===== config.mk =====
export PLATFORM = ihp-sg13g2
export DESIGN_NAME = stream_demultiplexer_flat
export DESIGN_NICKNAME = d
export VERILOG_FILES = /design/src/rtl/stream_demultiplexer_if.sv /design/src/rtl/stream_demultiplexer.sv /design/src/flat_wrapper.sv
export SDC_FILE = /design/constraint.sdc
export NUM_CORES = 1
export LEC_CHECK = 0
export CORE_AREA = 25 25 88 91
export DETAILED_ROUTE_END_ITERATION = 7
export DIE_AREA = 0 0 113 116
export DONT_BUFFER_PORTS = 1
export GPL_ROUTABILITY_DRIVEN = 0
export HOLD_SLACK_MARGIN = 0.02
export PLACE_DENSITY_LB_ADDON = 0.3
export SYNTH_ARGS = -nofsm -noshare
export SYNTH_HDL_FRONTEND = slang
export SYNTH_SLANG_ARGS = --single-unit

===== constraint.sdc =====
create_clock -name clock -period 2.3 [get_ports clock]
set_clock_uncertainty 0.1 [all_clocks]
set_input_delay 0.23 -clock clock [delete_from_list [all_inputs] [get_ports clock]]
set_output_delay 0.23 -clock clock [all_outputs]
set_load 0.05 [all_outputs]

===== src/rtl/stream_demultiplexer_if.sv =====
// rtl/stream_demultiplexer_if.sv - valid/ready bundle between a shared producer, the demultiplexer and its lane consumers
interface stream_demultiplexer_if #(
    parameter int DATA_WIDTH  = 8,
    parameter int NUM_OUTPUTS = 4,
    parameter int SEL_WIDTH   = 2
);
    logic [DATA_WIDTH-1:0]             data_in;
    logic [SEL_WIDTH-1:0]              select_in;
    logic                              valid_in;
    logic                              ready_out;
    logic [NUM_OUTPUTS*DATA_WIDTH-1:0] data_out;
    logic [NUM_OUTPUTS-1:0]            valid_out;
    logic [NUM_OUTPUTS-1:0]            ready_in;
    logic                              error_out;

    // master: the environment (producer plus lane consumers); slave: the demultiplexer
    modport master (
        output data_in, select_in, valid_in, ready_in,
        input  ready_out, data_out, valid_out, error_out
    );

    modport slave (
        input  data_in, select_in, valid_in, ready_in,
        output ready_out, data_out, valid_out, error_out
    );
endinterface


===== src/rtl/stream_demultiplexer.sv =====
// rtl/stream_demultiplexer.sv - one-entry buffered 1-to-N stream demultiplexer; DEMUX_DROP_COUNT_EN adds drop_count
module stream_demultiplexer #(
    parameter int DATA_WIDTH  = 8,
    parameter int NUM_OUTPUTS = 4,
    parameter int SEL_WIDTH   = 2
) (
    input  logic                 clock,
    input  logic                 reset,
    stream_demultiplexer_if.slave bus
`ifdef DEMUX_DROP_COUNT_EN
    ,
    output logic [15:0]          drop_count
`endif
);
    typedef enum logic {
        EMPTY = 1'b0,
        FULL  = 1'b1
    } state_t;

    localparam logic [SEL_WIDTH:0] LANE_LIMIT = (SEL_WIDTH + 1)'(NUM_OUTPUTS);

    state_t                state_q;
    logic [DATA_WIDTH-1:0] data_q;
    logic [SEL_WIDTH-1:0]  sel_q;
    logic                  error_q;

    logic in_range;
    logic in_xfer;
    logic lane_ready;
    logic lane_xfer;
    logic load;

    assign in_range   = ({1'b0, bus.select_in} < LANE_LIMIT);
    assign lane_ready = bus.ready_in[sel_q];

    // Ready follows the held lane's consumer so a draining beat can be replaced in the same cycle.
    assign bus.ready_out = ~reset & ((state_q == EMPTY) | lane_ready);
    assign in_xfer       = bus.valid_in & bus.ready_out;
    assign lane_xfer     = (state_q == FULL) & lane_ready;
    assign load          = in_xfer & in_range;

    always_ff @(posedge clock) begin
        if (reset) begin
            state_q <= EMPTY;
            data_q  <= '0;
            sel_q   <= '0;
            error_q <= 1'b0;
        end else begin
            error_q <= in_xfer & ~in_range;
            case (state_q)
                EMPTY: begin
                    if (load) begin
                        data_q  <= bus.data_in;
                        sel_q   <= bus.select_in;
                        state_q <= FULL;
                    end
                end
                FULL: begin
                    if (lane_xfer) begin
                        if (load) begin
                            data_q <= bus.data_in;
                            sel_q  <= bus.select_in;
                        end else begin
                            state_q <= EMPTY;
                        end
                    end
                end
                default: state_q <= EMPTY;
            endcase
        end
    end

    always_comb begin
        bus.valid_out = '0;
        bus.data_out  = '0;
        if (!reset && state_q == FULL) begin
            for (int k = 0; k < NUM_OUTPUTS; k++) begin
                if (sel_q == SEL_WIDTH'(k)) begin
                    bus.valid_out[k]                        = 1'b1;
                    bus.data_out[k*DATA_WIDTH +: DATA_WIDTH] = data_q;
                end
            end
        end
    end

    assign bus.error_out = error_q & ~reset;

`ifdef DEMUX_DROP_COUNT_EN
    logic [15:0] drop_q;
    logic [15:0] drop_d;

    always_comb begin
        drop_d = drop_q;
        if (in_xfer && !in_range && drop_q != 16'hFFFF) begin
            drop_d = drop_q + 16'd1;
        end
    end

    always_ff @(posedge clock) begin
        if (reset) begin
            drop_q <= '0;
        end else begin
            drop_q <= drop_d;
        end
    end

    assign drop_count = drop_q;
`endif
endmodule


===== src/flat_wrapper.sv =====
// flat-port wrapper written by rule: the top's interface ports become plain ports
module stream_demultiplexer_flat 
#(
    parameter int DATA_WIDTH  = 8,
    parameter int NUM_OUTPUTS = 4,
    parameter int SEL_WIDTH   = 2
)
  (clock, reset, bus_data_in, bus_select_in, bus_valid_in, bus_ready_in, bus_ready_out, bus_data_out, bus_valid_out, bus_error_out);
  stream_demultiplexer_if #(.DATA_WIDTH(DATA_WIDTH), .NUM_OUTPUTS(NUM_OUTPUTS), .SEL_WIDTH(SEL_WIDTH)) bus_i ();
  input  logic clock;
  input  logic reset;
  input wire logic [$bits(bus_i.data_in)-1:0] bus_data_in;
  input wire logic [$bits(bus_i.select_in)-1:0] bus_select_in;
  input wire logic [$bits(bus_i.valid_in)-1:0] bus_valid_in;
  input wire logic [$bits(bus_i.ready_in)-1:0] bus_ready_in;
  output wire logic [$bits(bus_i.ready_out)-1:0] bus_ready_out;
  output wire logic [$bits(bus_i.data_out)-1:0] bus_data_out;
  output wire logic [$bits(bus_i.valid_out)-1:0] bus_valid_out;
  output wire logic [$bits(bus_i.error_out)-1:0] bus_error_out;
  assign bus_i.data_in = bus_data_in;
  assign bus_i.select_in = bus_select_in;
  assign bus_i.valid_in = bus_valid_in;
  assign bus_i.ready_in = bus_ready_in;
  assign bus_ready_out = bus_i.ready_out;
  assign bus_data_out = bus_i.data_out;
  assign bus_valid_out = bus_i.valid_out;
  assign bus_error_out = bus_i.error_out;
  stream_demultiplexer #(.DATA_WIDTH(DATA_WIDTH), .NUM_OUTPUTS(NUM_OUTPUTS), .SEL_WIDTH(SEL_WIDTH)) u_core (.clock(clock), .reset(reset), .bus(bus_i));
endmodule

==> results by group, run 1 <==
Status
  – Status: finished, final reports clean

Clock network
  – Sinks on Clock Net: 11
  – Setup Buffers After CTS: 0
  – Clock-pin slew on the worst setup and hold paths: about 70 ps
  – Post-CTS sizing: 0
  – Clock latency at the later pin of the worst-skew pair: approximately 170 ps
  – TritonCTS clock tree: done
  – Clock Path Buffers: 2
  – H-tree depth: 1
  – Total CTS buffers: 3
  – Root Driver: buf_2

Worst setup path
  – Critical Path Slowest Stage Cell: nor2_2
  – Worst Path Required: 1970 ps
  – CP startpoint: u_core.sel_q[0]
  – Setup CP Type: flip-flop to output port
  – Crit path cell chain: nand3b_1 > nor2_2 > buf_1 > and2_1
  – Crit path launch type: flip-flop
  – Worst stage delay on the critical path: 300 ps
  – CP arrival: 1380 ps
  – Worst Setup End Kind: output port
  – R2r startpoint: u_core.sel_q[0]
  – Worst Path Max Fanout: 8
  – CP Buf/Inv Count: 1
  – Top cell family by delay on the critical path: simple AND/OR/NAND/NOR gates

Route
  – Pre-Repair DR Iteration Count: 2
  – Metal3 wire len: 1700 um
  – Starting DRT DRC Count: 42
  – Routed length on Metal2: 2050 um
  – DR vias: roughly 640
  – Antenna-violating nets left: 0
  – DRC viols: 0
  – Drt total wl: 3750 um
  – Wirelength per Cell: roughly 33 um
  – Vias/cell: 5.63
  – Routed length on Metal4: between 10 and 15 um

Timing
  – Fin crit share: 74.4%
  – Max-Slew Margin vs Limit: 73.2%
  – Fmax: 584 MHz
  – Final-report max-slew violation count: 0
  – Hold Violations, Final: 0
  – RSZ-0062 raised after global routing: no
  – Setup TNS: 0 ps
  – Final worst path period need: 1710 ps
  – Final setup viols: 0
  – Setup slack after layout: 588 ps
  – Actual slew at the worst max-slew pin: 671 ps
  – Max-fanout violation count: 0

Power and ir drop
  – Worst vdd ir: approximately 910 uV
  – Leak Pwr: approximately 0.16 uW
  – Pwr Density: roughly 260 nW/um^2

Place
  – DP HPWL: 3160 um
  – Pre-CTS setup slack: a little under 800 ps
  – IO Port Bufs: 0

Finish
  – Area Growth Syn to Fin: 6.06%
  – Number of diodes: 0
  – Fillers: 268
  – Most used cells in the layout excluding fill and tap cells: and2_1, nor2b_1, dfrbpq_1, tiehi, mux2_1
  – Share of cells above drive strength 1: 7.96%
  – Layout Nets: 131
  – Most common cell after layout, fill and taps aside: and2_1

Floorplanning
  – Die W: approximately 110 um
  – Starting density of the core: 36.6%
  – Die footprint: 13100 sq um
  – FP Rows: 17
  – Core area: approximately 4000 sq um
  – Height of the die: 116 um
  – Number of I/O pins: 55
  – Tapcells: 0

Logic synthesis
  – Mapped Avg Cell Area: 15.0 sq um
  – Cell count after synthesis: 98
  – Leading area contributor after synthesis: dfrbpq_1
  – Seq cells post-synth: 11
  – Synth cell types: 18
  – Synth Cell Area: 1470 sq um
  – Area contributors post-synth: dfrbpq_1, and2_1, mux2_1
  – Top-area cell type share of the netlist area: between 30% and 40%
  – Synth Warn #: 1
  – Post-synthesis sequential area ratio: roughly 37%

Global route
  – GRT Util Overall: 3.91%
  – Largest net degree at the start of global routing: 25
  – Vias in the first global route: 655
  – First-pass GRT wire length: between 5000 and 6000 um
  – Total global routing overflow: 0
  – Initial antenna violation count: 0

Min path
  – Hold Crit Start: bus_valid_in
  – HP Class: primary input to flip-flop

Job
  – Max_cap viols: 0
[area by class of cell]
type	instances	area, sq um	area share, %
multi-input cells	78	833	53.6
repair buffers	6	52.6	3.38
clock buffers	3	27.2	1.75
inverters	2	10.9	0.700
clock inverters	1	5.44	0.350
flip-flops and latches	11	539	34.7
tie cells	12	87.1	5.60
[report_power, final]
group          internal, uW  switching [uW]  total [uW]
Clock                  27.4            41.0        68.5
Combinational          25.5            29.4        54.9
Sequential              273            9.56         283
[per-layer routing]
metal | vias to the layer above | share of wire (%) | GRT usage (%)
Metal5 | - | 0 | 0
Metal4 | 0 | 0.32 | 0
Metal3 | 6 | 45 | 5.88
Metal2 | 294 | 55 | 10.2
Metal1 | 336 | - | -
[path summary, 6_finish.rpt]
path,endpoint,slack (ps),cells after the start
max reg2reg,u_core.data_q[6],940,5
min,u_core.state_q,90,2
max,bus_data_out[8],590,4
min reg2reg,u_core.data_q[3],320,2
[stage by stage]
stage / total power (uW) / std cells / utilization (%) / instance area, sq um / hold WS, ps
floorplan: 340 / 108 / - / 1540 / 257
global placement: 339 / 108 / 37.6 / 1510 / 198
detailed placement: 341 / 108 / 37.6 / 1510 / 200
CTS: 409 / 113 / 38.8 / 1550 / 92.7
global route: 420 / 113 / 38.8 / 1550 / 88.7
finish: 406 / 113 / 38.8 / 1550 / 91.0
[worst reg2reg max path: cells and delay by family (launching register included)]
kind,cells,stage delay [ps]
and+or+nand+nor,3,480
buffers and inverters,1,220
muxes,1,190
DFF,1,260
[cells in the mapped netlist]
cell	n
and2_1	32
nor2b_1	19
dfrbpq_1	11
mux2_1	10
buf_1	3
nand2b_1	3
nor3_2	3
buf_8	2
inv_1	2
nand2_1	2
nor2_1	2
nor2_2	2
nor3_1	2
and4_1	1
and4_2	1
nand3b_1	1
tiehi	1
tielo	1
[repair_timing]
action,CTS,global route
endpoints found under the hold margin,1,0
hold buffers,1,0
endpoints found under the setup margin,0,0
[logic make-up (layout without fill, tap and decap cells)]
kind of cell           count (synthesis)  in the layout  share of synthesized area, %
flip-flops                            11             11                          36.8
AND/OR/NAND/NOR                       68             68                          44.4
other                                  2             12                         0.990
multiplexers                          10             10                          12.4
buffers and inverters                  7             12                          5.45
[flip-flops by register name, summed over array words and instances, names as in the netlist]
signal / cells
u_core.data_q: 8
u_core.sel_q: 2
u_core.state_q: 1
(Power assumes the default switching activity.)
==> run 2: changes to the inputs <==
ABC_AREA = 1   (was unset)
clock period = 1.8 ns   (was 2.3 ns; I/O delays follow)
==> results by group, run 2 <==
Status
  – Status: finished, final reports clean (unchanged)

Route
  – Starting DRT DRC Count: 57 (was 42)
  – Pre-Repair DR Iteration Count: 4 (was 2)
  – Wirelength per Cell: 23.7 um (was 33.2 um)
  – Drt total wl: 4240 um (was 3750 um)
  – Antenna-violating nets left: 0 (unchanged)
  – Vias/cell: 4.91 (was 5.63)
  – DR vias: 879 (was 636)
  – DRC viols: 0 (unchanged)

Finish
  – Fillers: 229 (was 268)
  – Most common cell after layout, fill and taps aside: nor2_1 (was and2_1)
  – Most used cells in the layout excluding fill and tap cells: nor2_1, buf_8, nand2_1 (was and2_1, nor2b_1, dfrbpq_1, tiehi, mux2_1)
  – Most flops, register: u_core.data_q (unchanged)
  – Share of cells above drive strength 1: 24.6% (was 7.96%)
  – Core Util, Final: 56.8% (was 38.8%)
  – Multi-input gate area: 708 sq um (was 833 sq um)
  – Register area: 539 sq um (unchanged)
  – Largest registers: u_core.data_q (8), u_core.sel_q (2), u_core.state_q (1) (unchanged)
  – Max reg flops: 8 (unchanged)
  – Layout Nets: 197 (was 131)
  – Area Growth Syn to Fin: 64.1% (was 6.06%)
  – Number of diodes: 0 (unchanged)

Power and ir drop
  – Tot Pwr: 533 uW (was 406 uW)
  – Worst vdd ir: 2490 uV (was 911 uV)
  – Leak Pwr: 0.131 uW (was 0.156 uW)
  – Pwr Density: 234 nW/um^2 (was 261 nW/um^2)

Logic synthesis
  – Commonest cells in the netlist: nor2_1, nand2_1, nand3_1, dfrbpq_1, inv_1 (was and2_1, nor2b_1, dfrbpq_1, mux2_1)
  – Top-area cell type share of the netlist area: 38.8% (was 36.8%)
  – Leading area contributor after synthesis: dfrbpq_1 (unchanged)
  – Seq cells post-synth: 11 (unchanged)
  – Post-synth top flop: dfrbpq_1 (unchanged)
  – Mapped Avg Cell Area: 11.4 sq um (was 15.0 sq um)
  – Cell count after synthesis: 122 (was 98)
  – Synth Warn #: 1 (unchanged)
  – Post-synthesis sequential area ratio: 38.8% (was 36.8%)
  – Top-count cell post-synth: nor2_1 (was and2_1)
  – Synth cell types: 18 (unchanged)
  – Area contributors post-synth: dfrbpq_1, nor2_1, nand2_1 (was dfrbpq_1, and2_1, mux2_1)
  – Synth Cell Area: 1390 sq um (was 1470 sq um)

Timing
  – Max-Slew Margin vs Limit: 81.9% (was 73.2%)
  – Final worst path period need: 1300 ps
  – Max-fanout violation count: 0 (unchanged)
  – Setup TNS: 0 ps (unchanged)
  – Actual slew at the worst max-slew pin: 453 ps (was 671 ps)
  – Final setup viols: 0 (unchanged)
  – Hold WS: 29.4 ps (was 91.0 ps)
  – Fin crit share: 72.4%
  – Setup slack after layout: 497 ps (was 588 ps)
  – Final-report max-slew violation count: 0 (unchanged)
  – RSZ-0062 raised after global routing: no (unchanged)
  – Hold Violations, Final: 0 (unchanged)
  – Fmax: 767 MHz

Global route
  – GRT Util Overall: 4.59% (was 3.91%)
  – Total global routing overflow: 0 (unchanged)
  – Vias in the first global route: 920 (was 655)
  – First-pass GRT wire length: 6520 um (was 5380 um)
  – Initial antenna violation count: 0 (unchanged)
  – Largest net degree at the start of global routing: 15 (was 25)

Worst setup path
  – CP most frequent cell: inv_2
  – Setup CP Type: flip-flop to output port (unchanged)
  – R2r startpoint: u_core.sel_q[0] (unchanged)
  – CP arrival: 1020 ps (was 1380 ps)
  – Crit path launch type: flip-flop (unchanged)
  – Worst Path Required: 1520 ps (was 1970 ps)
  – Worst stage delay on the critical path: 250 ps (was 300 ps)
  – Crit path cell chain: inv_2 > nor3_1 > inv_2 > nor2_1 > buf_8 (was nand3b_1 > nor2_2 > buf_1 > and2_1)
  – Critical Path Slowest Stage Cell: dfrbpq_1 (was nor2_2)
  – Worst Path Max Fanout: 8 (unchanged)
  – Worst Setup End Kind: output port (unchanged)
  – CP startpoint: u_core.sel_q[1] (was u_core.sel_q[0])

Job
  – Max_cap viols: 0 (unchanged)

Floorplanning
  – Die footprint: 13100 sq um (unchanged)
  – Starting density of the core: 34.6% (was 36.6%)
  – FP Rows: 17 (unchanged)
  – Die W: 113 um (unchanged)
  – Height of the die: 116 um (unchanged)
  – Number of I/O pins: 55 (unchanged)
  – Tapcells: 0 (unchanged)
  – Core area: 4010 sq um (unchanged)

Clock network
  – TritonCTS clock tree: done (unchanged)
  – Clock latency at the later pin of the worst-skew pair: 160 ps (was 170 ps)
  – Clock-pin slew on the worst setup and hold paths: 60 ps (was 70 ps)
  – Root Driver: buf_2 (unchanged)
  – Sinks on Clock Net: 11 (unchanged)
  – Setup Buffers After CTS: 0 (unchanged)
  – Total CTS buffers: 3 (unchanged)
  – Clock Path Buffers: 2 (unchanged)
  – H-tree depth: 1 (unchanged)

Min path
  – HP Class: primary input to flip-flop (unchanged)
  – Hold Crit Start: bus_valid_in (unchanged)

Place
  – IO Port Bufs: 0 (unchanged)
  – DP HPWL: 3760 um (was 3160 um)
  – Pre-CTS setup slack: 673 ps (was 796 ps)
## run 2: changes by cell type after synthesis, moves of 2 or more
cell | previous run | this run
a21oi_1 | 0 | 2
and2_1 | 32 | 1
nor2b_1 | 19 | 1
nand3_1 | 0 | 13
inv_2 | 0 | 5
nand2_1 | 2 | 22
buf_8 | 2 | 0
inv_1 | 2 | 10
nor3_2 | 3 | 0
nor2_1 | 2 | 43
nand2b_1 | 3 | 1
nand2_2 | 0 | 2
mux2_1 | 10 | 0
## run 2: report_power, final
part	internal [uW]	switching, uW
clock network	35.0	49.8
logic	31.0	59.4
registers	351	6.01
## run 2: final timing paths
path                                          to  slack [ps]  depth (start not counted)
worst max register to register  u_core.data_q[0]         670                          8
worst min register to register  u_core.data_q[5]         310                          4
worst max-delay path            bus_data_out[31]         500                          5
worst min-delay path              u_core.state_q          30                          2
## run 2: cell type report
class | count | share of cell area [%]
flip-flops and latches | 11 | 23.7
repair buffers | 47 | 36.0
inverters | 15 | 3.98
tie cells | 12 | 3.82
clock buffers | 3 | 1.20
clock inverters | 1 | 0.239
multi-input cells | 90 | 31.1
## run 2: kinds of logic (layout without fill, tap and decap cells)
kind of cell	Yosys count	after routing	synth area share (%)
AND/OR/NAND/NOR	88	88	49.7
buffers and inverters	19	66	9.15
flip-flops	11	11	38.8
other	2	12	1.05
AO/OA/AOI/OAI	2	2	1.31
## run 2: worst max-delay path: cells and delay by family, from the launching register on
| kind | cells | cell delay, ps |
|---|---|---|
| buf+inv | 3 | 310 |
| simple gates | 2 | 290 |
| flops | 1 | 250 |
## run 2: timing repair
| item | 4_1_cts | 5_1_grt |
|---|---|---|
| resized for setup | 0 | 0 |
| setup endpoints to repair | 0 | 0 |
| hold buffers | 6 | 2 |
| hold endpoints to repair | 6 | 2 |
## run 2: layer usage
layer,up-vias,share of wire [%],track usage [%],wire length [um]
Metal2,391,57,12.8,2440
Metal1,475,-,-,-
Metal5,-,0,0,0
Metal4,0,1.2,0,53
Metal3,13,41,6.27,1750
## run 2: metrics by stage
step / cell area [sq um] / instances
2_1_floorplan: 1460 / 132
3_3_place_gp: 2110 / 167
3_5_place_dp: 2110 / 167
4_1_cts: 2240 / 177
5_1_grt: 2280 / 179
6_report: 2280 / 179
==> run 3: changes to the inputs <==
ABC_AREA = 0   (was 1)
clock period = 1.27 ns   (was 1.8 ns; I/O delays follow)
==> results by group, run 3 (synthesis gave the netlist of run 1 again) <==
Clock network
  – TritonCTS clock tree: done (unchanged)
  – Clock-pin slew on the worst setup and hold paths: 70 ps (was 60 ps)
  – Root Driver: buf_2 (unchanged)
  – Clock latency at the later pin of the worst-skew pair: 170 ps (was 160 ps)
  – Sinks on Clock Net: 11 (unchanged)
  – Total CTS buffers: 3 (unchanged)
  – Clock Path Buffers: 2 (unchanged)
  – H-tree depth: 1 (unchanged)

Timing
  – Final-report max-slew violation count: 0 (unchanged)
  – Setup slack after layout: 47.7 ps (was 497 ps)
  – Hold WS: 12.3 ps (was 29.4 ps)
  – Fmax: between 800 and 900 MHz
  – Final worst path period need: ~1200 ps
  – RSZ-0062 raised after global routing: yes (was no)
  – Actual slew at the worst max-slew pin: 239 ps (was 453 ps)
  – Final setup viols: 0 (unchanged)
  – Fin crit share: 96.2%
  – Hold Violations, Final: 0 (unchanged)
  – Max-Slew Margin vs Limit: 90.5% (was 81.9%)
  – Max-fanout violation count: 0 (unchanged)

Route
  – Wirelength per Cell: 29.0 um (was 23.7 um)
  – Antenna-violating nets left: 0 (unchanged)
  – Metal3 wire len: 1960 um (was 1750 um)
  – Drt total wl: 4660 um (was 4240 um)
  – DRC viols: 0 (unchanged)
  – Routed length on Metal2: 2660 um (was 2440 um)
  – Vias/cell: 5.18 (was 4.91)
  – Routed length on Metal4: 48 um (was 53 um)
  – DR vias: 834 (was 879)
  – Starting DRT DRC Count: 66 (was 57)
  – Pre-Repair DR Iteration Count: 4 (unchanged)

Global route
  – Largest net degree at the start of global routing: 20 (was 15)
  – Vias in the first global route: 821 (was 920)
  – First-pass GRT wire length: 6670 um (was 6520 um)
  – Initial antenna violation count: 0 (unchanged)
  – GRT Util Overall: 4.82% (was 4.59%)
  – Total global routing overflow: 0 (unchanged)

Floorplanning
  – Core area: 4010 sq um (unchanged)
  – Die footprint: 13100 sq um (unchanged)
  – Starting density of the core: 36.6% (was 34.6%)
  – Number of I/O pins: 55 (unchanged)
  – Height of the die: 116 um (unchanged)
  – Die W: 113 um (unchanged)
  – Tapcells: 0 (unchanged)
  – FP Rows: 17 (unchanged)

Worst setup path
  – Reg2Reg Setup Slack: 50 ps (was 670 ps)
  – Crit path cell chain: nand2b_1 > and4_2 > nor3_1 > nor2_1 > dlygate4sd3_1 (was inv_2 > nor3_1 > inv_2 > nor2_1 > buf_8)
  – Worst Setup End Kind: flip-flop (was output port)
  – Length in cells of the worst reg-to-reg path: 5 (was 8)
  – Critical Path Slowest Stage Cell: dlygate4sd3_1 (was dfrbpq_1)
  – CP Buf/Inv Count: 1 (was 3)
  – Worst Path Max Fanout: 8 (unchanged)
  – Crit path launch type: flip-flop (unchanged)
  – CP arrival: 1180 ps (was 1020 ps)
  – Worst stage delay on the critical path: 370 ps (was 250 ps)
  – R2r startpoint: u_core.sel_q[0] (unchanged)
  – Worst Path Required: 1230 ps (was 1520 ps)
  – Top cell family by delay on the critical path: simple AND/OR/NAND/NOR gates (was buffers and inverters)
  – Worst r2r dst: u_core.state_q (was u_core.data_q[0])
  – Setup CP Type: flip-flop to flip-flop (was flip-flop to output port)

Place
  – DP Area: 2330 sq um (was 2110 sq um)
  – IO Port Bufs: 0 (unchanged)
  – Pre-CTS setup slack: 88.5 ps (was 673 ps)
  – DP HPWL: 3770 um (was 3760 um)

Finish
  – Core Util, Final: 61.8% (was 56.8%)
  – Most flops, register: u_core.data_q (unchanged)
  – Share of cells above drive strength 1: 33.5% (was 24.6%)
  – Number of diodes: 0 (unchanged)
  – Largest registers: u_core.data_q (8), u_core.sel_q (2), u_core.state_q (1) (unchanged)
  – Layout Nets: 179 (was 197)
  – Most used cells in the layout excluding fill and tap cells: and2_1, buf_8, nor2b_1 (was nor2_1, buf_8, nand2_1)
  – Final instance area: 2480 sq um (was 2280 sq um)
  – Max reg flops: 8 (unchanged)
  – Area Growth Syn to Fin: 68.9% (was 64.1%)

Power and ir drop
  – Worst vdd ir: 3580 uV (was 2490 uV)
  – Leak Pwr: 0.126 uW (was 0.131 uW)
  – Pwr Density: 312 nW/um^2 (was 234 nW/um^2)

Status
  – Status: finished, final reports clean (unchanged)

Min path
  – HP Class: primary input to flip-flop (unchanged)
  – Worst Hold Path EP: u_core.sel_q[0] (was u_core.state_q)
  – Hold Crit Start: reset (was bus_valid_in)
  – Hold path cells: 2 (unchanged)

Job
  – Max_cap viols: 0 (unchanged)
-- run 3: worst max path at each step --
stage	startpoint	to	slack, ps	depth (start not counted)
after floorplan	u_core.sel_q[1]	bus_data_out[16]	40	3
after global placement	u_core.sel_q[0]	u_core.data_q[6]	140	5
after detailed placement	u_core.sel_q[0]	u_core.data_q[6]	90	5
after CTS	u_core.sel_q[1]	bus_data_out[21]	2	5
after global routing	u_core.sel_q[0]	bus_data_out[24]	-20	5
final	u_core.sel_q[0]	u_core.state_q	50	5
-- run 3: cell type report --
cell class | instances | area (sq um)
sequential | 11 | 544
timing repair buffer | 54 | 969
clock inverter | 1 | 5.44
fill | 206 | 1530
multi-input combinational | 78 | 833
inverter | 2 | 10.9
clock buffer | 3 | 27.2
tie | 12 | 87.1
-- run 3: per-layer routing --
metal	vias up	global-route usage (%)	share of wire [%]
Metal3	12	6.83	42
Metal2	390	13.1	57
Metal4	0	0	1.0
Metal1	432	-	-
Metal5	-	0	0
-- run 3: where the power goes --
part / switching [uW] / total, uW / internal [uW]
clock network: 76.2 / 126 / 49.7
registers: 17.3 / 513 / 496
logic: 63.7 / 133 / 68.9
-- run 3: per-stage QoR --
| stage | instances | power (uW) | setup TNS, ps |
|---|---|---|---|
| after floorplan | 108 | 616 | 0 |
| after global placement | 149 | 631 | 0 |
| after detailed placement | 149 | 635 | 0 |
| after CTS | 157 | 765 | 0 |
| after global routing | 161 | 799 | -125 |
| final | 161 | 772 | 0 |
-- run 3: what timing repair did --
action	in CTS	in global routing
setup buffers	1	3
endpoints found under the setup margin	24	38
hold buffers	3	1
pin swaps	1	2
endpoints found under the hold margin	4	2
gates resized for setup	4	7
